This design was run with modified .lib files in place of the original ASAP7 PDK's. Gate delays, capacitances and power were changed (see the excerpt below), so these are not the results of the original ASAP7. The PDK's .lef, .gds and wire RC files are unchanged.

--- config.mk ---
export PLATFORM = asap7
export DESIGN_NAME = maze_grid_memory
export DESIGN_NICKNAME = d
export VERILOG_FILES = /design/src/rtl/maze_pkg.sv /design/src/rtl/maze_grid_ram.sv /design/src/rtl/maze_grid_memory.sv
export SDC_FILE = /design/constraint.sdc
export NUM_CORES = 1
export LEC_CHECK = 0
export BC_NLDM_LIB_FILES = /design/modified/asap7sc7p5t_AO_RVT_FF_nldm_211120.lib /design/modified/asap7sc7p5t_INVBUF_RVT_FF_nldm_220122.lib /design/modified/asap7sc7p5t_OA_RVT_FF_nldm_211120.lib /design/modified/asap7sc7p5t_SIMPLE_RVT_FF_nldm_211120.lib /design/modified/asap7sc7p5t_SEQ_RVT_FF_nldm_220123.lib
export BUFFER_PORTS_ARGS = -buffer_cell BUFx2_ASAP7_75t_R
export CORE_MARGIN = 1.5
export CORE_UTILIZATION = 43
export CORNER = BC
export DETAILED_ROUTE_END_ITERATION = 12
export PLACE_DENSITY_LB_ADDON = 0.3
export REMOVE_ABC_BUFFERS = 1
export SLEW_MARGIN = 10
export SYNTH_ARGS = -nofsm -noshare
export SYNTH_HDL_FRONTEND = slang
export SYNTH_SLANG_ARGS = --single-unit
--- constraint.sdc ---
# times in ps, capacitances in fF
create_clock -name clk -period 440 [get_ports clk]
set_input_delay 66 -clock clk [delete_from_list [all_inputs] [get_ports clk]]
set_output_delay 66 -clock clk [all_outputs]
set_load 2 [all_outputs]
--- src/rtl/maze_pkg.sv ---
// Shared definitions for the maze grid memory.
//   - op-code constants (OP_READ, OP_WRITE, OP_PROBE; 2'b11 is reserved)
//   - controller state enum
//   - bit positions of the probe wall mask {N,E,S,W}
//   - cell_addr(): row-major cell address helper
// Optional feature macro: MAZE_GRID_PROBE_EN (adds the PROBE state).
package maze_pkg;

    localparam logic [1:0] OP_READ  = 2'b00;
    localparam logic [1:0] OP_WRITE = 2'b01;
    localparam logic [1:0] OP_PROBE = 2'b10;

    localparam int unsigned NBR_N = 3;
    localparam int unsigned NBR_E = 2;
    localparam int unsigned NBR_S = 1;
    localparam int unsigned NBR_W = 0;

    typedef enum logic [1:0] {
        StClear = 2'd0,
        StIdle  = 2'd1,
`ifdef MAZE_GRID_PROBE_EN
        StProbe = 2'd2,
`endif
        StResp  = 2'd3
    } maze_state_e;

    function automatic int unsigned cell_addr(input int unsigned row, input int unsigned col,
                                              input int unsigned cols);
        return row * cols + col;
    endfunction

endpackage

--- src/rtl/maze_grid_ram.sv ---
// Single-port synchronous RAM holding the maze map.
//   clk_i   : clock
//   we_i    : write enable (write-first is not required; read returns old data)
//   addr_i  : cell address, row-major (x*COLS+y)
//   wdata_i : write data
//   rdata_o : registered read data, valid the cycle after the address is presented
module maze_grid_ram #(
    parameter int unsigned DEPTH  = 256,
    parameter int unsigned AW     = 8,
    parameter int unsigned CELL_W = 1
) (
    input  logic              clk_i,
    input  logic              we_i,
    input  logic [AW-1:0]     addr_i,
    input  logic [CELL_W-1:0] wdata_i,
    output logic [CELL_W-1:0] rdata_o
);

    logic [CELL_W-1:0] mem [DEPTH];
    logic [CELL_W-1:0] rdata_q;

    always_ff @(posedge clk_i) begin
        if (we_i) begin
            mem[addr_i] <= wdata_i;
        end
        rdata_q <= mem[addr_i];
    end

    assign rdata_o = rdata_q;

endmodule

--- src/rtl/maze_grid_memory.sv ---
// Maze grid memory: ROWS x COLS map of CELL_W-bit cells (non-zero = wall).
// After reset or init the whole map is swept to zero, one cell per cycle.
//   clk, rst (async, active-high), init (sync re-clear request)
//   req/op/x/y/din : request, accepted when ready=1
//   ready, busy    : controller status
//   valid          : one-cycle response pulse qualifying dout, nbr, err
// Optional feature macro: MAZE_GRID_PROBE_EN enables op=10 (probe the four
// neighbours, wall mask on nbr as {N,E,S,W}); otherwise op=10 answers err=1.
module maze_grid_memory
    import maze_pkg::*;
#(
    parameter int unsigned COLS   = 16,
    parameter int unsigned ROWS   = 16,
    parameter int unsigned CELL_W = 1,
    localparam int unsigned XW    = (ROWS > 1) ? $clog2(ROWS) : 1,
    localparam int unsigned YW    = (COLS > 1) ? $clog2(COLS) : 1
) (
    input  logic              clk,
    input  logic              rst,
    input  logic              init,
    input  logic              req,
    input  logic [1:0]        op,
    input  logic [XW-1:0]     x,
    input  logic [YW-1:0]     y,
    input  logic [CELL_W-1:0] din,
    output logic              ready,
    output logic              valid,
    output logic [CELL_W-1:0] dout,
    output logic [3:0]        nbr,
    output logic              err,
    output logic              busy
);

    localparam int unsigned DEPTH = ROWS * COLS;
    localparam int unsigned AW    = (DEPTH > 1) ? $clog2(DEPTH) : 1;

    maze_state_e       state_q, state_d;
    logic [AW-1:0]     sweep_q, sweep_d;
    logic              err_q, err_d;
    logic              rd_q, rd_d;

    logic              ram_we;
    logic [AW-1:0]     ram_addr;
    logic [CELL_W-1:0] ram_wdata;
    logic [CELL_W-1:0] ram_rdata;

    logic              in_range;
    logic [AW-1:0]     addr_in;

    assign in_range = (32'(x) < ROWS) && (32'(y) < COLS);
    assign addr_in  = AW'(cell_addr(32'(x), 32'(y), COLS));

`ifdef MAZE_GRID_PROBE_EN
    logic [XW-1:0] px_q, px_d;
    logic [YW-1:0] py_q, py_d;
    logic [3:0]    oob_q, oob_d;
    logic [2:0]    nbr_q, nbr_d;    // captured {N,E,S}; W arrives from the RAM in StResp
    logic [1:0]    pidx_q, pidx_d;
    logic          probe_q, probe_d;

    // Neighbour k (0=N, 1=E, 2=S, 3=W) address; off-grid neighbours map to 0
    // since their data is replaced by the out-of-bounds flag anyway.
    function automatic logic [AW-1:0] nbr_addr(input logic [XW-1:0] row,
                                               input logic [YW-1:0] col,
                                               input logic [1:0]    k);
        int unsigned r;
        int unsigned c;
        r = 32'(row);
        c = 32'(col);
        case (k)
            2'd0:    r = r - 1;
            2'd1:    c = c + 1;
            2'd2:    r = r + 1;
            default: c = c - 1;
        endcase
        if (r >= ROWS || c >= COLS) begin
            return '0;
        end
        return AW'(cell_addr(r, c, COLS));
    endfunction
`endif

    always_ff @(posedge clk or posedge rst) begin
        if (rst) begin
            state_q <= StClear;
            sweep_q <= '0;
            err_q   <= 1'b0;
            rd_q    <= 1'b0;
`ifdef MAZE_GRID_PROBE_EN
            px_q    <= '0;
            py_q    <= '0;
            oob_q   <= '0;
            nbr_q   <= '0;
            pidx_q  <= '0;
            probe_q <= 1'b0;
`endif
        end else begin
            state_q <= state_d;
            sweep_q <= sweep_d;
            err_q   <= err_d;
            rd_q    <= rd_d;
`ifdef MAZE_GRID_PROBE_EN
            px_q    <= px_d;
            py_q    <= py_d;
            oob_q   <= oob_d;
            nbr_q   <= nbr_d;
            pidx_q  <= pidx_d;
            probe_q <= probe_d;
`endif
        end
    end

    always_comb begin
        state_d   = state_q;
        sweep_d   = sweep_q;
        err_d     = err_q;
        rd_d      = rd_q;
        ram_we    = 1'b0;
        ram_addr  = '0;
        ram_wdata = '0;
`ifdef MAZE_GRID_PROBE_EN
        px_d      = px_q;
        py_d      = py_q;
        oob_d     = oob_q;
        nbr_d     = nbr_q;
        pidx_d    = pidx_q;
        probe_d   = probe_q;
`endif
        case (state_q)
            StClear: begin
                ram_we   = 1'b1;
                ram_addr = sweep_q;
                if (sweep_q == AW'(DEPTH - 1)) begin
                    sweep_d = '0;
                    state_d = StIdle;
                end else begin
                    sweep_d = sweep_q + 1'b1;
                end
            end
            StIdle: begin
                if (req) begin
                    err_d   = 1'b0;
                    rd_d    = 1'b0;
                    state_d = StResp;
`ifdef MAZE_GRID_PROBE_EN
                    nbr_d   = '0;
                    probe_d = 1'b0;
`endif
                    if (!in_range) begin
                        err_d = 1'b1;
                    end else begin
                        case (op)
                            OP_READ: begin
                                ram_addr = addr_in;
                                rd_d     = 1'b1;
                            end
                            OP_WRITE: begin
                                ram_we    = 1'b1;
                                ram_addr  = addr_in;
                                ram_wdata = din;
                            end
`ifdef MAZE_GRID_PROBE_EN
                            OP_PROBE: begin
                                px_d         = x;
                                py_d         = y;
                                pidx_d       = 2'd0;
                                oob_d[NBR_N] = (x == '0);
                                oob_d[NBR_E] = (32'(y) == COLS - 1);
                                oob_d[NBR_S] = (32'(x) == ROWS - 1);
                                oob_d[NBR_W] = (y == '0);
                                // N is read on the accepting edge to reach the
                                // four-cycle latency with a registered RAM.
                                ram_addr     = nbr_addr(x, y, 2'd0);
                                state_d      = StProbe;
                            end
`endif
                            default: err_d = 1'b1;
                        endcase
                    end
                end
            end
`ifdef MAZE_GRID_PROBE_EN
            StProbe: begin
                // Capture neighbour pidx, issue read of neighbour pidx+1.
                nbr_d[2'd2 - pidx_q] = oob_q[2'd3 - pidx_q] | (|ram_rdata);
                ram_addr             = nbr_addr(px_q, py_q, pidx_q + 2'd1);
                pidx_d               = pidx_q + 2'd1;
                if (pidx_q == 2'd2) begin
                    probe_d = 1'b1;
                    state_d = StResp;
                end
            end
`endif
            StResp:  state_d = StIdle;
            default: state_d = StClear;
        endcase

        if (init) begin
            state_d = StClear;
            sweep_d = '0;
            ram_we  = 1'b0;
        end
    end

    maze_grid_ram #(
        .DEPTH  (DEPTH),
        .AW     (AW),
        .CELL_W (CELL_W)
    ) u_ram (
        .clk_i   (clk),
        .we_i    (ram_we),
        .addr_i  (ram_addr),
        .wdata_i (ram_wdata),
        .rdata_o (ram_rdata)
    );

    assign ready = (state_q == StIdle) && !init;
    assign busy  = (state_q == StClear);
    assign valid = (state_q == StResp) && !init;
    assign dout  = (valid && rd_q) ? ram_rdata : '0;
    assign err   = valid && err_q;
`ifdef MAZE_GRID_PROBE_EN
    assign nbr   = (valid && probe_q) ? {nbr_q, oob_q[NBR_W] | (|ram_rdata)} : 4'b0;
`else
    assign nbr   = 4'b0;
`endif

endmodule

--- asap7_excerpts/config.mk ---
# From asap7/config.mk (excerpt)
# The design's config.mk overrides what is set with ?=.
export DONT_USE_CELLS          = *x1p*_ASAP7* *xp*_ASAP7*
export DONT_USE_CELLS          += SDF* ICG*
export IO_PLACER_H             ?= M4
export IO_PLACER_V             ?= M5
export PLACE_DENSITY ?= 0.60
export MIN_ROUTING_LAYER       ?= M2
export MIN_CLK_ROUTING_LAYER   ?= M4
export MAX_ROUTING_LAYER       ?= M7
--- asap7_excerpts/tech.lef ---
# From asap7/lef/asap7_tech_1x_201209.lef (excerpt)
LAYER M1
  TYPE ROUTING ;
  DIRECTION VERTICAL ;
  PITCH 0.036 ;
  WIDTH 0.018 ;
END M1
LAYER M2
  TYPE ROUTING ;
  DIRECTION HORIZONTAL ;
  WIDTH 0.018 ;
  PITCH 0.045 0.036 ;
END M2
LAYER M3
  TYPE ROUTING ;
  DIRECTION VERTICAL ;
  PITCH 0.036 ;
  WIDTH 0.018 ;
END M3
LAYER M4
  TYPE ROUTING ;
  DIRECTION HORIZONTAL ;
  PITCH 0.048 ;
  WIDTH 0.024 ;
END M4
LAYER M5
  TYPE ROUTING ;
  DIRECTION VERTICAL ;
  PITCH 0.048 ;
  WIDTH 0.024 ;
END M5
LAYER M6
  TYPE ROUTING ;
  DIRECTION HORIZONTAL ;
  PITCH 0.064 ;
  WIDTH 0.032 ;
END M6
LAYER M7
  TYPE ROUTING ;
  DIRECTION VERTICAL ;
  PITCH 0.064 ;
  WIDTH 0.032 ;
  TYPE ROUTING ;
  DIRECTION VERTICAL ;
END M7
# From asap7/lef/asap7sc7p5t_28_R_1x_220121a.lef (excerpt)
SITE asap7sc7p5t
  CLASS CORE ;
  SIZE 0.054 BY 0.270 ;
END asap7sc7p5t
--- asap7_excerpts/setRC.tcl ---
# From asap7/setRC.tcl (excerpt)
# kohm/um and fF/um, for estimates until the routed wires are extracted.
set_layer_rc -layer M2 -resistance 4.62311E-02 -capacitance 1.84542E-01
set_layer_rc -layer M3 -resistance 3.63251E-02 -capacitance 1.53955E-01
set_layer_rc -layer M4 -resistance 2.03083E-02 -capacitance 1.89434E-01
set_layer_rc -layer M5 -resistance 1.93005E-02 -capacitance 1.71593E-01
set_layer_rc -layer M6 -resistance 1.18619E-02 -capacitance 1.76146E-01
set_layer_rc -layer M7 -resistance 1.25311E-02 -capacitance 1.47030E-01
set_wire_rc -signal -resistance 3.23151E-02 -capacitance 1.73323E-01
set_wire_rc -clock -resistance 5.13971E-02 -capacitance 1.44549E-01
--- asap7_excerpts/modified/cells.lib ---
/* modified .lib (not the original values) */
/* Excerpt of the modified library that the flow read. It holds, for a selection of cell families,
   the type with the most instances after synthesis of run 1. Some cells of the worst setup path
   after synthesis of run 1 are included. Some of that path's arcs have their delay table, with only
   the index points near the path's slews and loads. Where several tables fit an arc's edges, the
   slowest sets its delay; tables that set no delay on this path are left out. The other tables are
   samples, cut to their first index points. All files have the units and conditions of the first.
   Other cells, attributes and tables are omitted. */
/* /design/modified/asap7sc7p5t_AO_RVT_FF_nldm_211120.lib (modified) */
library (asap7sc7p5t_AO_RVT_FF_nldm_211120) {
  delay_model : table_lookup;
  capacitive_load_unit (1,ff);
  leakage_power_unit : "1pW";
  time_unit : "1ps";
  voltage_unit : "1V";
  nom_voltage : 0.77;
  lu_table_template (delay_template_7x7_x1) {
    variable_1 : input_net_transition;
    variable_2 : total_output_net_capacitance;
  }
  power_lut_template (power_template_7x7_x1) {
    variable_1 : input_transition_time;
    variable_2 : total_output_net_capacitance;
  }
  cell (AO221x1_ASAP7_75t_R) {
    area : 0.1458;
    pin (Y) {
      direction : output;
      function : "(A1 * A2) + (B1 * B2) + (C)";
      timing () {
        related_pin : "A1";
        timing_sense : positive_unate;
        timing_type : combinational;
        when : "(A2 * B1 * !B2 * !C)";
        cell_fall (delay_template_7x7_x1) {
          index_1 ("20, 40");
          index_2 ("0.72, 1.44");
          values ( \
            "37.885, 42.0476", \
            "42.127, 46.463" \
          );
        }
      }
    }
    pin (A1) {
      direction : input;
      capacitance : 0.40903;
    }
    pin (A2) {
      direction : input;
      capacitance : 0.382365;
    }
    pin (B1) {
      direction : input;
      capacitance : 0.444939;
    }
    pin (B2) {
      direction : input;
      capacitance : 0.419317;
    }
    pin (C) {
      direction : input;
      capacitance : 0.416841;
    }
  }
  cell (AOI21x1_ASAP7_75t_R) {
    area : 0.11664;
    leakage_power () {
      value : 92.1036;
    }
    pin (Y) {
      direction : output;
      function : "(!A1 * !B) + (!A2 * !B)";
      internal_power () {
        related_pin : "B";
        when : "(!A1 * !A2)";
        rise_power (power_template_7x7_x1) {
          index_1 ("5, 10, 20");
          index_2 ("0.36, 0.72");
          values ( \
            "0.305312, 0.309807", \
            "0.300174, 0.302668", \
            "0.304164, 0.305056" \
          );
        }
      }
    }
    pin (A1) {
      direction : input;
      capacitance : 0.967036;
    }
    pin (A2) {
      direction : input;
      capacitance : 0.850021;
    }
    pin (B) {
      direction : input;
      capacitance : 0.968464;
    }
  }
}
/* /design/modified/asap7sc7p5t_INVBUF_RVT_FF_nldm_220122.lib (modified) */
library (asap7sc7p5t_INVBUF_RVT_FF_nldm_211120) {
  lu_table_template (delay_template_7x7_x1) {
    variable_1 : input_net_transition;
    variable_2 : total_output_net_capacitance;
  }
  cell (BUFx2_ASAP7_75t_R) {
    area : 0.0729;
    leakage_power () {
      value : 72.1922;
    }
    pin (Y) {
      direction : output;
      function : "A";
      timing () {
        related_pin : "A";
        timing_sense : positive_unate;
        timing_type : combinational;
        cell_fall (delay_template_7x7_x1) {
          index_1 ("10, 20, 40");
          index_2 ("2.88, 5.76, 11.52");
          values ( \
            "20.1768, 24.6066, 32.7263", \
            "23.8439, 28.2769, 36.3472", \
            "29.5581, 34.1422, 42.3185" \
          );
        }
      }
    }
    pin (A) {
      direction : input;
      capacitance : 0.582812;
    }
  }
  cell (INVx1_ASAP7_75t_R) {
    area : 0.04374;
    leakage_power () {
      value : 23.8098;
    }
    pin (Y) {
      direction : output;
      function : "!A";
      timing () {
        related_pin : "A";
        timing_sense : negative_unate;
        timing_type : combinational;
        cell_fall (delay_template_7x7_x1) {
          index_1 ("5, 10");
          index_2 ("1.44, 2.88, 5.76");
          values ( \
            "9.18546, 14.0103, 23.6148", \
            "11.4289, 16.3724, 25.8834" \
          );
        }
      }
    }
    pin (A) {
      direction : input;
      capacitance : 0.546973;
    }
  }
}
/* /design/modified/asap7sc7p5t_OA_RVT_FF_nldm_211120.lib (modified) */
library (asap7sc7p5t_OA_RVT_FF_nldm_211120) {
  lu_table_template (delay_template_7x7_x1) {
    variable_1 : input_net_transition;
    variable_2 : total_output_net_capacitance;
  }
  cell (OA211x2_ASAP7_75t_R) {
    area : 0.11664;
    leakage_power () {
      value : 92.2908;
    }
    pin (Y) {
      direction : output;
      function : "(A1 * B * C) + (A2 * B * C)";
      timing () {
        related_pin : "B";
        timing_sense : positive_unate;
        timing_type : combinational;
        when : "(A1 * A2 * C)";
        cell_fall (delay_template_7x7_x1) {
          index_1 ("10, 20, 40");
          index_2 ("1.44, 2.88, 5.76");
          values ( \
            "47.5204, 52.5527, 60.574", \
            "52.9939, 58.0333, 66.0578", \
            "65.174, 70.157, 78.1718" \
          );
        }
      }
    }
    pin (A1) {
      direction : input;
      capacitance : 0.492461;
    }
    pin (A2) {
      direction : input;
      capacitance : 0.519081;
    }
    pin (B) {
      direction : input;
      capacitance : 0.397685;
    }
    pin (C) {
      direction : input;
      capacitance : 0.407008;
    }
  }
  cell (OA33x2_ASAP7_75t_R) {
    area : 0.1458;
    pin (Y) {
      direction : output;
      function : "(A1 * B1) + (A1 * B2) + (A1 * B3) + (A2 * B1) + (A2 * B2) + (A2 * B3) + (A3 * B1) + (A3 * B2) + (A3 * B3)";
      timing () {
        related_pin : "A1";
        timing_sense : positive_unate;
        timing_type : combinational;
        when : "(!A2 * !A3 * B1 * B2 * B3)";
        cell_fall (delay_template_7x7_x1) {
          index_1 ("10, 20");
          index_2 ("1.44, 2.88");
          values ( \
            "53.2007, 58.5417", \
            "56.1255, 61.4502" \
          );
        }
      }
    }
    pin (A1) {
      direction : input;
      capacitance : 0.526463;
    }
    pin (A2) {
      direction : input;
      capacitance : 0.49996;
    }
    pin (A3) {
      direction : input;
      capacitance : 0.558323;
    }
    pin (B1) {
      direction : input;
      capacitance : 0.557682;
    }
    pin (B2) {
      direction : input;
      capacitance : 0.540005;
    }
    pin (B3) {
      direction : input;
      capacitance : 0.590484;
    }
  }
}
/* /design/modified/asap7sc7p5t_SIMPLE_RVT_FF_nldm_211120.lib (modified) */
library (asap7sc7p5t_SIMPLE_RVT_FF_nldm_250407) {
  lu_table_template (delay_template_7x7) {
    variable_1 : input_net_transition;
    variable_2 : total_output_net_capacitance;
  }
  power_lut_template (power_template_7x7) {
    variable_1 : input_transition_time;
    variable_2 : total_output_net_capacitance;
  }
  cell (AND3x1_ASAP7_75t_R) {
    area : 0.08748;
    cell_leakage_power : 41.9135;
    leakage_power () {
      value : 41.9135;
    }
    pin (Y) {
      direction : output;
      function : "(A * B * C)";
      timing () {
        related_pin : "A";
        timing_sense : positive_unate;
        timing_type : combinational;
        cell_rise (delay_template_7x7) {
          index_1 ("5, 10");
          index_2 ("0.72, 1.44, 2.88");
          values ( \
            "21.3258, 24.7917, 30.7101", \
            "23.0259, 26.4726, 32.3818" \
          );
        }
      }
      internal_power () {
        related_pin : "C";
        rise_power (power_template_7x7) {
          index_1 ("5, 10, 20");
          index_2 ("0.72, 1.44");
          values ( \
            "0.275215, 0.282689", \
            "0.2671, 0.274493", \
            "0.25957, 0.264407" \
          );
        }
      }
    }
    pin (A) {
      direction : input;
      capacitance : 0.542257;
    }
    pin (B) {
      direction : input;
      capacitance : 0.508331;
    }
    pin (C) {
      direction : input;
      capacitance : 0.535696;
    }
  }
  cell (NAND2x1_ASAP7_75t_R) {
    area : 0.08748;
    cell_leakage_power : 62.0694;
    leakage_power () {
      value : 62.0694;
    }
    pin (Y) {
      direction : output;
      function : "(!A) + (!B)";
      timing () {
        related_pin : "A";
        timing_sense : negative_unate;
        timing_type : combinational;
        cell_rise (delay_template_7x7) {
          index_1 ("5, 10, 20");
          index_2 ("0.72, 1.44, 2.88");
          values ( \
            "7.44474, 9.36691, 13.1033", \
            "9.01822, 10.9519, 14.7137", \
            "11.8025, 14.1033, 18.0134" \
          );
        }
      }
    }
    pin (A) {
      direction : input;
      capacitance : 0.809235;
    }
    pin (B) {
      direction : input;
      capacitance : 0.810412;
    }
  }
  cell (NOR2x1_ASAP7_75t_R) {
    area : 0.08748;
    cell_leakage_power : 48.6253;
    leakage_power () {
      value : 48.6253;
    }
    pin (Y) {
      direction : output;
      function : "(!A * !B)";
      timing () {
        related_pin : "A";
        timing_sense : negative_unate;
        timing_type : combinational;
        cell_rise (delay_template_7x7) {
          index_1 ("5, 10");
          index_2 ("0.72, 1.44");
          values ( \
            "8.03138, 10.2675", \
            "9.47399, 11.7814" \
          );
        }
      }
    }
    pin (A) {
      direction : input;
      capacitance : 0.795291;
    }
    pin (B) {
      direction : input;
      capacitance : 0.806059;
    }
  }
  cell (OR3x1_ASAP7_75t_R) {
    area : 0.08748;
    cell_leakage_power : 50.9647;
    leakage_power () {
      value : 50.9647;
    }
    pin (Y) {
      direction : output;
      function : "(A) + (B) + (C)";
    }
    pin (A) {
      direction : input;
      capacitance : 0.660232;
    }
    pin (B) {
      direction : input;
      capacitance : 0.619319;
    }
    pin (C) {
      direction : input;
      capacitance : 0.652731;
    }
  }
  cell (OR4x1_ASAP7_75t_R) {
    area : 0.10206;
    pin (Y) {
      direction : output;
      function : "(A) + (B) + (C) + (D)";
      timing () {
        related_pin : "D";
        timing_sense : positive_unate;
        timing_type : combinational;
        cell_rise (delay_template_7x7) {
          index_1 ("10, 20, 40");
          index_2 ("0.72, 1.44");
          values ( \
            "11.869, 13.8783", \
            "14.2051, 16.2176", \
            "17.2818, 19.303" \
          );
        }
      }
    }
    pin (A) {
      direction : input;
      capacitance : 0.663499;
    }
    pin (B) {
      direction : input;
      capacitance : 0.619781;
    }
    pin (C) {
      direction : input;
      capacitance : 0.618457;
    }
    pin (D) {
      direction : input;
      capacitance : 0.636747;
    }
  }
  cell (TIEHIx1_ASAP7_75t_R) {
    area : 0.04374;
    cell_leakage_power : 0.994573;
    leakage_power () {
      value : 0.994573;
    }
    pin (H) {
      direction : output;
      function : "1";
    }
  }
  cell (XNOR2x2_ASAP7_75t_R) {
    area : 0.16038;
    cell_leakage_power : 208.393;
    leakage_power () {
      value : 208.393;
    }
    pin (Y) {
      direction : output;
      function : "(A * B) + (!A * !B)";
      timing () {
        related_pin : "A";
        timing_sense : non_unate;
        timing_type : combinational;
        cell_rise (delay_template_7x7) {
          index_1 ("5, 10, 20");
          index_2 ("1.44, 2.88, 5.76");
          values ( \
            "23.8456, 26.4531, 31.1345", \
            "25.1743, 27.788, 32.4647", \
            "27.4998, 30.1102, 34.799" \
          );
        }
      }
    }
    pin (A) {
      direction : input;
      capacitance : 0.995661;
    }
    pin (B) {
      direction : input;
      capacitance : 0.933193;
    }
  }
}
/* /design/modified/asap7sc7p5t_SEQ_RVT_FF_nldm_220123.lib (modified) */
library (asap7sc7p5t_SEQ_RVT_FF_nldm_220123) {
  lu_table_template (delay_template_7x7) {
    variable_1 : input_net_transition;
    variable_2 : total_output_net_capacitance;
  }
  power_lut_template (passive_power_template_7x1) {
    variable_1 : input_transition_time;
  }
  cell (DFFHQNx1_ASAP7_75t_R) {
    area : 0.2916;
    leakage_power () {
      value : 153.712;
    }
    pin (QN) {
      direction : output;
      function : "IQN";
      timing () {
        related_pin : "CLK";
        timing_sense : non_unate;
        timing_type : rising_edge;
        cell_rise (delay_template_7x7) {
          index_1 ("5, 10, 20");
          index_2 ("0.72, 1.44, 2.88");
          values ( \
            "31.0545, 34.1193, 39.1303", \
            "32.5016, 35.5298, 40.5464", \
            "34.8604, 37.927, 42.937" \
          );
        }
      }
    }
    pin (CLK) {
      direction : input;
      capacitance : 0.360187;
      internal_power () {
        when : "(!D * !QN)";
        fall_power (passive_power_template_7x1) {
          index_1 ("5, 10, 20");
          values ( \
            "0.751836, 0.745767, 0.740366" \
          );
        }
      }
    }
    pin (D) {
      direction : input;
      capacitance : 0.428731;
    }
    ff (IQN,IQNN) {
      clocked_on : "CLK";
      next_state : "!D";
    }
  }
}
# results with the modified .lib
Word-level counts from Yosys, hierarchy flattened
Memory sizes are Yosys's and may differ from the RTL's. A register that Yosys moved wholly into a read port is not among the register bits. Index checks and enable logic that the tools add are counted.

$add $sub $neg: 2. Eq/ne operators: 6. Multiplexer cells: 22. Reduce and logical (&&, ||, !) cells: 11.

Operators with widths (count): $mux 8 (5); $pmux 8 s2 (1); $mux 1 (11); $add 8x1->8 const B (1); $add 8x4->8 (1); $eq 8x8->1 const B (1); $mux 2 (3); $pmux 2 s3 (1); $eq 2x1->1 const B (2); $logic_and 1x1->1 (4); $logic_not 2->1 (2); $reduce_and 2->1 (2); $ne 3x2->1 const B (1); $ne 3x3->1 const B (1); $eq 2x2->1 const B (1); $pmux 1 s2 (1); $reduce_bool 2->1 (1); $reduce_or 2->1 (1); $logic_not 1->1 (1).

Flip-flop bits (word level): 12. Memory bits (writable): 256. Input bits: 15. Output and inout port bits: 9. Memories kept: 1.

Memories: u_ram.mem (words 256, bits a word 1, read ports 1, clocked after Yosys merged registers in 1, wr ports 1, RTL line maze_grid_ram.sv:19) `logic [CELL_W-1:0] mem [DEPTH];`.

Depth between registers and ports, before layout
Gate-level depths: netlist of run 1.

Depth in word-level cells: 7. Mapped depth: 12. Gate-level depth less buffers: 9.

Modules after synthesis
From an unflattened synthesis of run 1, not the netlist that was laid out.

Cell total of the unflattened synthesis: 1801. Area, all modules: 215.347 um^2.

Modules (own cells, without submodules): maze_grid_ram (instances 1, cells each 1705, area each 203.624 um^2, seq. area each 74.941 um^2); maze_grid_memory (instances 1, cells each 96, area each 11.722 um^2, seq. area each 4.549 um^2).

Worst setup path after synthesis of run 1
Ideal clock, no wire load.

Path kind: in2reg. Start point: input port req. End point: register u_ram.rdata_q, in the netlist u_ram.rdata_o (read register of u_ram.mem). Data arrival time: 384.9 ps. Setup slack: 41.4 ps. Stages on the path: 10. Buffers on the path: 2. Cell sequence: INVx1 -> OR4x1 -> AO221x1 -> BUFx2 -> BUFx2 -> OA211x2 -> OA33x2 -> OA211x2 -> OAI22x1 -> OR4x1.

Longest elaborated chain between the ends: 2.

RTL lines: from (decl) (RTL line maze_grid_memory.sv:21) `input logic req,`; $mux 8 (RTL line maze_grid_memory.sv:141) `if (req) begin`; $pmux 8 s2 (RTL line maze_grid_memory.sv:129) `case (state_q)`; to (decl) (RTL line maze_grid_ram.sv:20) `logic [CELL_W-1:0] rdata_q;`.

Every way passes these cells. A chain may end at the register's enable or synchronous reset.

Final worst setup path of run 1
Start point: register state_q[0]. End point: register u_ram.rdata_q, in the netlist u_ram.rdata_o (read register of u_ram.mem).

Longest elaborated chain between the ends: 2. Elaborated cells on any way between the ends: 3. Those cells by class: eq/ne: 1; mux: 1; reduce/logical: 1.

RTL lines: from (decl) (RTL line maze_grid_memory.sv:37) `maze_state_e state_q, state_d;`; from (signal assigned) (RTL line maze_grid_memory.sv:85) `state_q <= StClear;`; from (signal assigned) (RTL line maze_grid_memory.sv:98) `state_q <= state_d;`; $eq 2x1->1 / $logic_not 2->1 (equally long branches) (RTL line maze_grid_memory.sv:129); $pmux 8 s2 (*) (RTL line maze_grid_memory.sv:129).

Mark *: on every way between the ends. The rest lies on a longest branch, timed or not.

The excerpt's cells in the synthesized netlist of run 1
Instances and area: AND3x1 (count 277, total area 24.232 um^2); AOI21x1 (count 269, total area 31.376 um^2); NAND2x1 (count 258, total area 22.570 um^2); DFFHQNx1 (count 257, total area 74.941 um^2); BUFx2 (count 179, total area 13.049 um^2); OA211x2 (count 65, total area 7.582 um^2); INVx1 (count 48, total area 2.100 um^2); NOR2x1 (count 34, total area 2.974 um^2); OR3x1 (count 26, total area 2.274 um^2); AO221x1 (count 23, total area 3.353 um^2); OA33x2 (count 8, total area 1.166 um^2); OR4x1 (count 7, total area 0.714 um^2); XNOR2x2 (count 3, total area 0.481 um^2); TIEHIx1 (count 1, total area 0.044 um^2); other types (28) (count 279, total area 34.380 um^2); all cells (count 1734, total area 221.237 um^2).

Cell delays on the worst setup path before layout of run 1
Ideal clock, no wire load.

Path kind: in2reg. Input arrival: 66.0 ps.

Arc by arc: INVx1 (pins A -> Y, edges rise -> fall, slew at the input 0.0 ps, load 2.53 fF, arc delay 10.5 ps); OR4x1 (pins C -> Y, edges fall -> fall, slew at the input 18.8 ps, load 4.89 fF, arc delay 37.7 ps); AO221x1 (pins A1 -> Y, edges fall -> fall, slew at the input 28.4 ps, load 0.58 fF, arc delay 38.9 ps); BUFx2 (pins A -> Y, edges fall -> fall, slew at the input 13.8 ps, load 4.83 fF, arc delay 24.6 ps); BUFx2 (pins A -> Y, edges fall -> fall, slew at the input 17.7 ps, load 6.62 fF, arc delay 28.7 ps); OA211x2 (pins A2 -> Y, edges fall -> fall, slew at the input 22.8 ps, load 0.53 fF, arc delay 44.9 ps); OA33x2 (pins A1 -> Y, edges fall -> fall, slew at the input 15.7 ps, load 0.39 fF, arc delay 51.0 ps); OA211x2 (pins B -> Y, edges fall -> fall, slew at the input 16.1 ps, load 1.21 fF, arc delay 50.1 ps); OAI22x1 (pins A2 -> Y, edges fall -> rise, slew at the input 18.7 ps, load 0.62 fF, arc delay 18.3 ps); OR4x1 (pins D -> Y, edges rise -> rise, slew at the input 26.2 ps, load 0.43 fF, arc delay 14.3 ps).

Data arrival time: 384.9 ps. Data required time: 426.3 ps. Setup slack: 41.4 ps.

# results with the modified .lib
==> flow_summary.yaml, run 1 <==
floorplanning:
  floorplan.rows: 83
  core-area_sq_um: 507
  die_area_sq_um: 660
  fp.dieH_microns: 25.7
  floorplan.initialDensity_pct: 43.6
  fp.dieW_microns: 25.7
  io_pins: 24
power_and_ir_drop:
  internal_power_mw: 1.38
  total_leakage_power_nw: 154
  share_comb_of_total_power_pct: 8.9
  peakVddDrop_v: 0.00336
  power_density_relative_to_cell_area_nw_per_um2: 7560
  p_sw_mw: 0.364
  power_frac_clock_pct: 36.1
  share_seq_of_total_power_pct: 55.0
  p_sw_share_pct: 20.9
yosys:
  netlist.top_cell.by_area: "DFFHQNx1_ASAP7_75t_R"
  yosys_register_bits: 269
  ys_async_sr_fraction_pct: 4.46
  postSynthAreaPerCell_sq_um: 0.128
  synth.cell_area_sq_um: 221
  ys_seq_area_share_pct: 35.9
  yosysMostFrequentCell: "AND3x1_ASAP7_75t_R"
  top_cell_type_s_share_of_synthesized_area_pct: 33.9
  synth_flop_cell: "DFFHQNx1_ASAP7_75t_R"
  postSynthCellCount: 1734
  netlist_top_cells_area: "DFFHQNx1_ASAP7_75t_R, AOI21x1_ASAP7_75t_R, AND3x1_ASAP7_75t_R"
  library_cells_used_by_synthesis: 42
  synth_warnings: 1
  synth_top_cells_by_count: "AND3x1_ASAP7_75t_R, AOI21x1_ASAP7_75t_R, NAND2x1_ASAP7_75t_R"
sta:
  transition_time_at_the_pin_with_the_least_slew_margin_ps: 134
  timing_max_transition_violations_final: 0
  finalClockSkew_ps: 6.81
  timing.final.setup_violations: 0
  achievable-frequency_mhz: 2370
  grt_setup_unrepaired: "false"
  period_share_pct: 95.9
  worst_slack_ps: 18.2
  timing.setup.tns_ps: 0
  layout_min_cycle_time_ps: 422
  maxSlewHeadroom_pct: 58.2
  finalHoldViolCount: 0
grt:
  grt_overflow_total: 0
  grt_overall_usage_pct: 9.13
  first_global_vias: 13800
  first_pass_grt_wire_length_mm: 7.81
  largest_net_degree_at_the_start_of_global_routing: 64
place:
  dp.final_hpwl_mm: 3.49
  replace_congestion: 0.591
  pre_cts_ws_ps: -2.65
  io_buffer_count: 19
worst_setup_path:
  critical_path.endpoint: "u_ram.rdata_o"
  setup.worst_path.end_class: "flip-flop"
  worst_setup_path_startpoint: "state_q[0]"
  r2r_end: "u_ram.rdata_o"
  worst-endpoint-arrival_ps: 492
  worstSetupPathType: "flip-flop to flip-flop"
  path_max_fanout: 13
  worst_r2r_startpoint: "state_q[0]"
  worstPathRequired_ps: 511
  setup.reg_to_reg.worst_slack_ps: 18
  worstRegToRegCells: 10
  worstSetupStartpointType: "flip-flop"
clock_network:
  cts_made_buffers: 15
  clk_path_buf_depth: 3
  tritoncts: "done"
  worstSkewPairLatency_ps: 76
  cts-root-buf: "BUFx8_ASAP7_75t_R"
  hold_buffers: 0
  cts.sink_count: 269
  cts.reportedPaths.clkPinSlew_ps: 16
  clock_tree.htree_level_count: 1
status:
  outcome: "finished, final reports clean"
layout:
  drive_above_1_share_pct: 20.6
  flow.area_growth_from_synthesis_pct: 4.08
  design.final.nets: 1713
  num-fill-cells: 2466
  antenna_cells_inserted: 0
routing:
  avgViaCountPerCell: 8.54
  drt_first_iter_violations: 411
  num_vias: 16000
  wirelength_mm: 5.18
  remaining_drc_errors: 0
  drt_first_pass_iters: 4
  drtAntennaViolNets: 0
  wl_per_cell_microns: 2.77
min_path:
  worstHoldPathType: "primary input to flip-flop"
flow_run:
  count_of_max_cap_constraint_violations: 0
## metrics by stage
step / total power [mW] / util (%) / hold WS, ps / instance area [sq um] / instances
global placement: 1.14 / 44.3 / 36.0 / 225 / 1846
detailed placement: 1.14 / 44.3 / 36.2 / 225 / 1846
finish: 1.74 / 45.4 / 2.69 / 230 / 1872
global route: 1.78 / 45.4 / 0.612 / 230 / 1872
CTS: 1.75 / 45.4 / 1.71 / 230 / 1871
floorplan: 1.10 / - / 35.0 / 208 / 1562
## logic make-up after synthesis
family	share of synthesized area, %
simple gates	28.0
compound gates	28.5
flops	35.9
buf+inv	7.32
xor+xnor	0.217
other cells	0.0395
## critical path: stages, from the launching register on
cell	delay, ps
DFFASRHQNx1_ASAP7_75t_R	51
BUFx6f_ASAP7_75t_R	27
AND2x2_ASAP7_75t_R	38
BUFx3_ASAP7_75t_R	30
OA211x2_ASAP7_75t_R	41
AO221x1_ASAP7_75t_R	37
OA211x2_ASAP7_75t_R	47
OA33x2_ASAP7_75t_R	49
OA211x2_ASAP7_75t_R	53
OAI22x1_ASAP7_75t_R	23
OR4x1_ASAP7_75t_R	16
## sequential cells by signal (all words and copies together), names as in the netlist
name,cells
u_ram.rdata_o,1
rd_q,1
u_ram.mem,256
sweep_q,8
err_q,1
state_q,2
## worst min path at each step
| stage | from | to | slack (ps) | depth (start not counted) |
|---|---|---|---|---|
| 2_1_floorplan | u_ram.mem[113] | u_ram.mem[113] | 35 | 1 |
| 3_3_place_gp | u_ram.mem[113] | u_ram.mem[113] | 36 | 1 |
| 5_1_grt | init | state_q[0] | 0.6 | 2 |
| 4_1_cts | init | state_q[0] | 2 | 2 |
| 6_report | init | state_q[0] | 3 | 2 |
| 3_5_place_dp | u_ram.mem[113] | u_ram.mem[113] | 36 | 1 |
## per-layer routing
metal  vias up  global-route usage (%)  wire (microns)
M4          46                    1.39             489
M2        9082                    22.9            2070
M1        5981                       -               -
M6           0                       0               0
M7           -                       0               0
M3         886                    18.7            2550
M5           0                    1.09              74
## power by group through the flow
stage	Combinational, mW	Sequential, mW	Clock (mW)
CTS	0.153	0.959	0.634
global placement	0.152	0.991	0
detailed placement	0.153	0.992	0
global route	0.161	0.957	0.659
floorplan	0.109	0.990	0
finish	0.154	0.958	0.630
## final cells by class
cell class | instances | area (sq um) | area share, %
Clock inverter | 6 | 0.379 | 0.165
Multi-Input combinational cell | 1225 | 126 | 54.5
Inverter | 52 | 2.36 | 1.03
Timing Repair Buffer | 119 | 11.9 | 5.16
Sequential cell | 269 | 79.5 | 34.5
Clock buffer | 19 | 5.07 | 2.20
Tap cell | 166 | 4.84 | 2.10
Tie cell | 16 | 0.700 | 0.304
## placed cells by master (no fill, tap or decap), types with 8 or more instances in the layout
cell	instances
TIEHIx1_ASAP7_75t_R	12
AND2x2_ASAP7_75t_R	81
DFFASRHQNx1_ASAP7_75t_R	12
NAND2x1_ASAP7_75t_R	258
AOI211x1_ASAP7_75t_R	18
NOR2x1_ASAP7_75t_R	34
AND3x1_ASAP7_75t_R	277
AO221x1_ASAP7_75t_R	23
BUFx2_ASAP7_75t_R	19
AO222x2_ASAP7_75t_R	9
AO32x1_ASAP7_75t_R	13
OA21x2_ASAP7_75t_R	17
AOI21x1_ASAP7_75t_R	269
OAI21x1_ASAP7_75t_R	15
BUFx16f_ASAP7_75t_R	12
OR3x1_ASAP7_75t_R	25
OA211x2_ASAP7_75t_R	65
OR2x2_ASAP7_75t_R	9
BUFx6f_ASAP7_75t_R	30
BUFx3_ASAP7_75t_R	70
OA33x2_ASAP7_75t_R	8
DFFHQNx1_ASAP7_75t_R	257
OAI22x1_ASAP7_75t_R	12
AO21x1_ASAP7_75t_R	45
INVx1_ASAP7_75t_R	51
## repair_timing
action                                  CTS  global route
gates resized for setup                   0             0
setup buffers                             0             1
endpoints found under the setup margin    0             1
Power figures use the tool's default switching activity.
==> run 2, diff against run 1 <==
Clock period 440 ps to 485 ps, I/O delays scaled along.
# results with the modified .lib
==> run 2 against run 1 <==
Net effect:
- total power shrank 9.3%
- clock skew is 0.65 ps higher
- cell count is 1.6% lower
- setup slack improved by 16 ps
- core utilization fell by 0.63 points
- combinational power down 16%
- critical endpoint unchanged
- highest routed layer is now M7
==> flow_summary.yaml, run 2 (synthesis gave the netlist of run 1 again) <==
sta:
  grt_setup_unrepaired: "false"
  period_share_pct: 92.9
  worst_slack_ps: 34.2
  layout_min_cycle_time_ps: 451
  finalClockSkew_ps: 7.46
  achievable-frequency_mhz: 2220
  transition_time_at_the_pin_with_the_least_slew_margin_ps: 175
  timing.final.setup_violations: 0
  timing.hold.ws_ps: 7.86
  timing_max_transition_violations_final: 0
  finalHoldViolCount: 0
  maxSlewHeadroom_pct: 45.4
floorplanning:
  fp.dieW_microns: 25.7
  floorplan.initialDensity_pct: 43.6
  io_pins: 24
  fp.dieH_microns: 25.7
  core-area_sq_um: 507
  floorplan.rows: 83
  die_area_sq_um: 660
layout:
  drive_above_1_share_pct: 19.4
  design.final.nets: 1683
  largest_reg_flops: 256
  flow.area_growth_from_synthesis_pct: 2.64
  layout.cells.most_common: "AND3x1_ASAP7_75t_R"
  antenna_cells_inserted: 0
  largest_register: "u_ram.mem"
  mostFrequentLayoutCells: "AND3x1_ASAP7_75t_R, AOI21x1_ASAP7_75t_R, NAND2x1_ASAP7_75t_R, DFFHQNx1_ASAP7_75t_R, AND2x2_ASAP7_75t_R"
  layout_top_registers: "u_ram.mem: 256 flops, sweep_q: 8 flops, state_q: 2 flops"
  layout.cells.non_filler: 1842
place:
  replace_congestion: 0.575
  dp.final_hpwl_mm: 3.33
  io_buffer_count: 19
  pre_cts_ws_ps: 19.4
  placed_cell_count: 1817
clock_network:
  cts_resized: 0
  cts.reportedPaths.clkPinSlew_ps: 16
  cts-root-buf: "BUFx8_ASAP7_75t_R"
  cts.repair_timing.setup_buffer_count: 0
  cts.sink_count: 269
  cts_made_buffers: 15
  hold_buffers: 0
  worstSkewPairLatency_ps: 77
  clock_tree.htree_level_count: 1
  clk_path_buf_depth: 3
  tritoncts: "done"
worst_setup_path:
  worst-endpoint-arrival_ps: 522
  worst_setup_path_startpoint: "state_q[0]"
  worst_r2r_startpoint: "state_q[0]"
  crit_family: "compound AO/OA/AOI/OAI gates"
  critical_path_buf_inv_count: 2
  timing.critical_path.slowest_stage_cell: "AO222x2_ASAP7_75t_R"
  worstSetupPathType: "flip-flop to flip-flop"
  path_max_fanout: 26
  setup.worst_path.end_class: "flip-flop"
  critical_path.cell_chain: "BUFx3, OR4x1, AO21x2, BUFx3, AO221x1, AOI22x1, AO222x2, AO32x1, AO221x1, OR4x1"
  critical_path.max_stage_delay_ps: 54
  worstPathRequired_ps: 556
  worstSetupStartpointType: "flip-flop"
grt:
  grt_util_m3_pct: 18.7
  use_m2_pct: 22.3
  top_usage_layer: "M2"
  use_m4_pct: 1.72
  first_global_vias: 13700
  grt_overall_usage_pct: 9.11
  grt_overflow_total: 0
  largest_net_degree_at_the_start_of_global_routing: 79
  first_pass_grt_wire_length_mm: 7.80
routing:
  wl_per_cell_microns: 2.80
  drtAntennaViolNets: 0
  remaining_drc_errors: 0
  avgViaCountPerCell: 8.54
  m2_length_mm: 2.04
  m3WireLength_mm: 2.55
  detailroute.wirelength.m4_microns: 478
  wirelength_mm: 5.16
  drt_first_pass_iters: 4
  drt_first_iter_violations: 419
  num_vias: 15700
power_and_ir_drop:
  total_leakage_power_nw: 150
  power_density_relative_to_cell_area_nw_per_um2: 6960
  peakVddDrop_v: 0.00393
  power_mw: 1.58
status:
  outcome: "finished, final reports clean"
min_path:
  hold_path_startpoint: "init"
  worstHoldPathType: "primary input to flip-flop"
flow_run:
  count_of_max_cap_constraint_violations: 0
==> run 2: final timing paths <==
kind                                       end  slack, ps  cells after the start
min in group asynchronous           state_q[0]         17                      2
worst max register to register   u_ram.rdata_o         34                     10
worst max-delay path             u_ram.rdata_o         34                     10
max in group asynchronous           sweep_q[3]        451                      2
worst min-delay path                state_q[0]          8                      2
worst min register to register  u_ram.mem[233]         37                      1
==> run 2: through the flow <==
| stage | util, % | setup TNS, ps | cell area (sq um) |
|---|---|---|---|
| 2_1_floorplan | - | -38015 | 208 |
| 3_3_place_gp | 43.6 | 0 | 221 |
| 6_report | 44.8 | 0 | 227 |
| 4_1_cts | 44.8 | 0 | 227 |
| 5_1_grt | 44.8 | 0 | 227 |
| 3_5_place_dp | 43.6 | 0 | 221 |
==> run 2: power breakdown <==
group          leakage [nW]  switching (mW)  internal, mW
sequential             34.9         0.00797         0.861
combinational           111          0.0732        0.0566
clock                  4.44           0.250         0.331
total                   150           0.331          1.25
==> run 2: layout make-up <==
type / instances / area (sq um)
clock inverter: 4 / 0.569
multi-input combinational: 1225 / 126
clock buffer: 21 / 5.25
fill: 2505 / 280
sequential: 269 / 79.5
tap: 166 / 4.84
inverter: 52 / 2.36
tie: 16 / 0.700
timing repair buffer: 89 / 8.33
==> run 2: per-layer routing <==
metal | vias up | share of wire, %
M3 | 850 | 49
M5 | 3 | 1.5
M7 | - | 0.078
M4 | 71 | 9.3
M2 | 8876 | 40
M6 | 3 | 0.019
M1 | 5921 | -
==> run 3, diff against run 2 <==
Settings changed: REMOVE_ABC_BUFFERS 1 to not set.
# results with the modified .lib
==> run 3 against run 2 <==
Net effect:
- core utilization is 0.16 points lower
- critical path type unchanged
- clock skew fell by 1.9 ps
- register-to-register slack better by 4 ps
- largest cell class unchanged
==> flow_summary.yaml, run 3 (synthesis gave the netlist of run 1 again) <==
power_and_ir_drop:
  total_leakage_power_nw: 149
  p_sw_mw: 0.327
  power_frac_clock_pct: 35.5
  peakVddDrop_v: 0.00323
  share_comb_of_total_power_pct: 8.4
  p_sw_share_pct: 21.1
  share_seq_of_total_power_pct: 56.1
  internal_power_mw: 1.22
  power_density_relative_to_cell_area_nw_per_um2: 6850
clock_network:
  clock_tree.htree_level_count: 1
  clk_path_buf_depth: 3
  cts_made_buffers: 15
  cts.repair_timing.setup_buffer_count: 0
  hold_buffers: 0
  cts_resized: 0
  worstSkewPairLatency_ps: 77
  cts.sink_count: 269
  tritoncts: "done"
  cts.reportedPaths.clkPinSlew_ps: 13
  cts-root-buf: "BUFx8_ASAP7_75t_R"
layout:
  largest_reg_flops: 256
  num-fill-cells: 2478
  antenna_cells_inserted: 0
  mostFrequentLayoutCells: "AND3x1_ASAP7_75t_R, AOI21x1_ASAP7_75t_R, NAND2x1_ASAP7_75t_R, DFFHQNx1_ASAP7_75t_R, AND2x2_ASAP7_75t_R"
  drive_above_1_share_pct: 19.0
  design.final.nets: 1680
  largest_register: "u_ram.mem"
  flow.area_growth_from_synthesis_pct: 2.26
  stdcell_area_sq_um: 226
  layout.cells.most_common: "AND3x1_ASAP7_75t_R"
  layout_top_registers: "u_ram.mem: 256 flops, sweep_q: 8 flops, state_q: 2 flops"
  multi_input_comb_area_sq_um: 126
  ff_latch_area_sq_um: 79.5
sta:
  timing.hold.ws_ps: 9.33
  achievable-frequency_mhz: 2240
  timing.setup.tns_ps: 0
  finalClockSkew_ps: 5.61
  layout_min_cycle_time_ps: 447
  timing.final.setup_violations: 0
  maxSlewHeadroom_pct: 51.7
  period_share_pct: 92.2
  transition_time_at_the_pin_with_the_least_slew_margin_ps: 155
  finalHoldViolCount: 0
  grt_setup_unrepaired: "false"
  timing_max_transition_violations_final: 0
routing:
  avgViaCountPerCell: 8.59
  remaining_drc_errors: 0
  drtAntennaViolNets: 0
  wirelength_mm: 5.11
  drt_first_iter_violations: 387
  num_vias: 15800
  wl_per_cell_microns: 2.78
  drt_first_pass_iters: 4
floorplanning:
  core-area_sq_um: 507
  fp.dieH_microns: 25.7
  floorplan.initialDensity_pct: 43.6
  fp.dieW_microns: 25.7
  io_pins: 24
  floorplan.rows: 83
  die_area_sq_um: 660
grt:
  first_pass_grt_wire_length_mm: 7.71
  first_global_vias: 13600
  grt_overall_usage_pct: 8.99
  largest_net_degree_at_the_start_of_global_routing: 95
  grt_overflow_total: 0
worst_setup_path:
  r2r_end: "u_ram.rdata_o"
  worstPathRequired_ps: 558
  worstSetupStartpointType: "flip-flop"
  setup.worst_path.end_class: "flip-flop"
  worstSetupPathType: "flip-flop to flip-flop"
  setup.reg_to_reg.worst_slack_ps: 38
  worst_r2r_startpoint: "state_q[0]"
  worstRegToRegCells: 10
  worst-endpoint-arrival_ps: 520
  path_max_fanout: 20
  worst_setup_path_startpoint: "state_q[0]"
  critical_path.endpoint: "u_ram.rdata_o"
place:
  io_buffer_count: 19
  replace_congestion: 0.576
  dp.final_hpwl_mm: 3.28
  placed_cell_area_sq_um: 221
min_path:
  worstHoldPathType: "primary input to flip-flop"
status:
  outcome: "finished, final reports clean"
flow_run:
  count_of_max_cap_constraint_violations: 0
==> run 3: changes by cell type in the layout (fill, tap and decap cells not counted), moves of 2 or more <==
| cell | previous run | this run |
|---|---|---|
| BUFx6f_ASAP7_75t_R | 14 | 12 |
| BUFx5_ASAP7_75t_R | 1 | 3 |
| INVx1_ASAP7_75t_R | 48 | 51 |
| BUFx4f_ASAP7_75t_R | 3 | 0 |
==> run 3: per-stage QoR <==
stage                     setup slack (ps)  utilization (%)  std cells  power [mW]
final                                 37.9             44.6       1838        1.55
after detailed placement              18.4             43.6       1814        1.03
after CTS                             39.9             44.6       1838        1.55
after global placement                20.1             43.6       1814        1.03
after global routing                  27.4             44.6       1838        1.58
after floorplan                       79.6                -       1748        1.00
==> run 3: power groups by stage <==
| stage | registers (mW) | logic (mW) | clock network (mW) |
|---|---|---|---|
| after floorplan | 0.898 | 0.105 | 0 |
| after global placement | 0.900 | 0.127 | 0 |
| after detailed placement | 0.900 | 0.129 | 0 |
| after CTS | 0.871 | 0.129 | 0.553 |
| after global routing | 0.869 | 0.135 | 0.577 |
| final | 0.869 | 0.130 | 0.550 |
==> run 3: worst max-delay path, stage by stage, from the launching register on <==
cell	delay (ps)
DFFASRHQNx1_ASAP7_75t_R	61
INVx3_ASAP7_75t_R	23
AND4x1_ASAP7_75t_R	51
OA21x2_ASAP7_75t_R	71
BUFx3_ASAP7_75t_R	40
AOI21x1_ASAP7_75t_R	15
AO221x1_ASAP7_75t_R	39
OA211x2_ASAP7_75t_R	46
OA21x2_ASAP7_75t_R	33
OR4x1_ASAP7_75t_R	30
OR4x1_ASAP7_75t_R	24
==> run 3: area by class of cell <==
class,instances,area share [%]
Multi-Input combinational cell,1225,55.5
Sequential cell,269,35.1
Timing Repair Buffer,86,3.51
Tap cell,166,2.14
Clock buffer,18,2.09
Inverter,52,1.04
Tie cell,16,0.309
Clock inverter,6,0.284
==> run 3: worst min path at each step <==
stage                   startpoint        endpoint  slack [ps]  cells past startpoint
global placement    u_ram.mem[233]  u_ram.mem[233]          36                      1
detailed placement  u_ram.mem[117]  u_ram.mem[117]          37                      1
CTS                           init      state_q[0]           5                      2
floorplan           u_ram.mem[113]  u_ram.mem[113]          35                      1
finish                        init      state_q[0]           9                      2
global route                  init      state_q[0]           6                      2
==> run 3: metal layers <==
metal | routed length (microns) | vias to the layer above | share of wire [%] | global-route usage, %
M4 | 462 | 78 | 9.0 | 1.60
M1 | - | 5914 | - | -
M3 | 2530 | 877 | 49 | 18.2
M2 | 2040 | 8924 | 40 | 22.5
M7 | 0 | - | 0 | 0
M6 | 0 | 0 | 0 | 0
M5 | 81 | 0 | 1.6 | 1.18
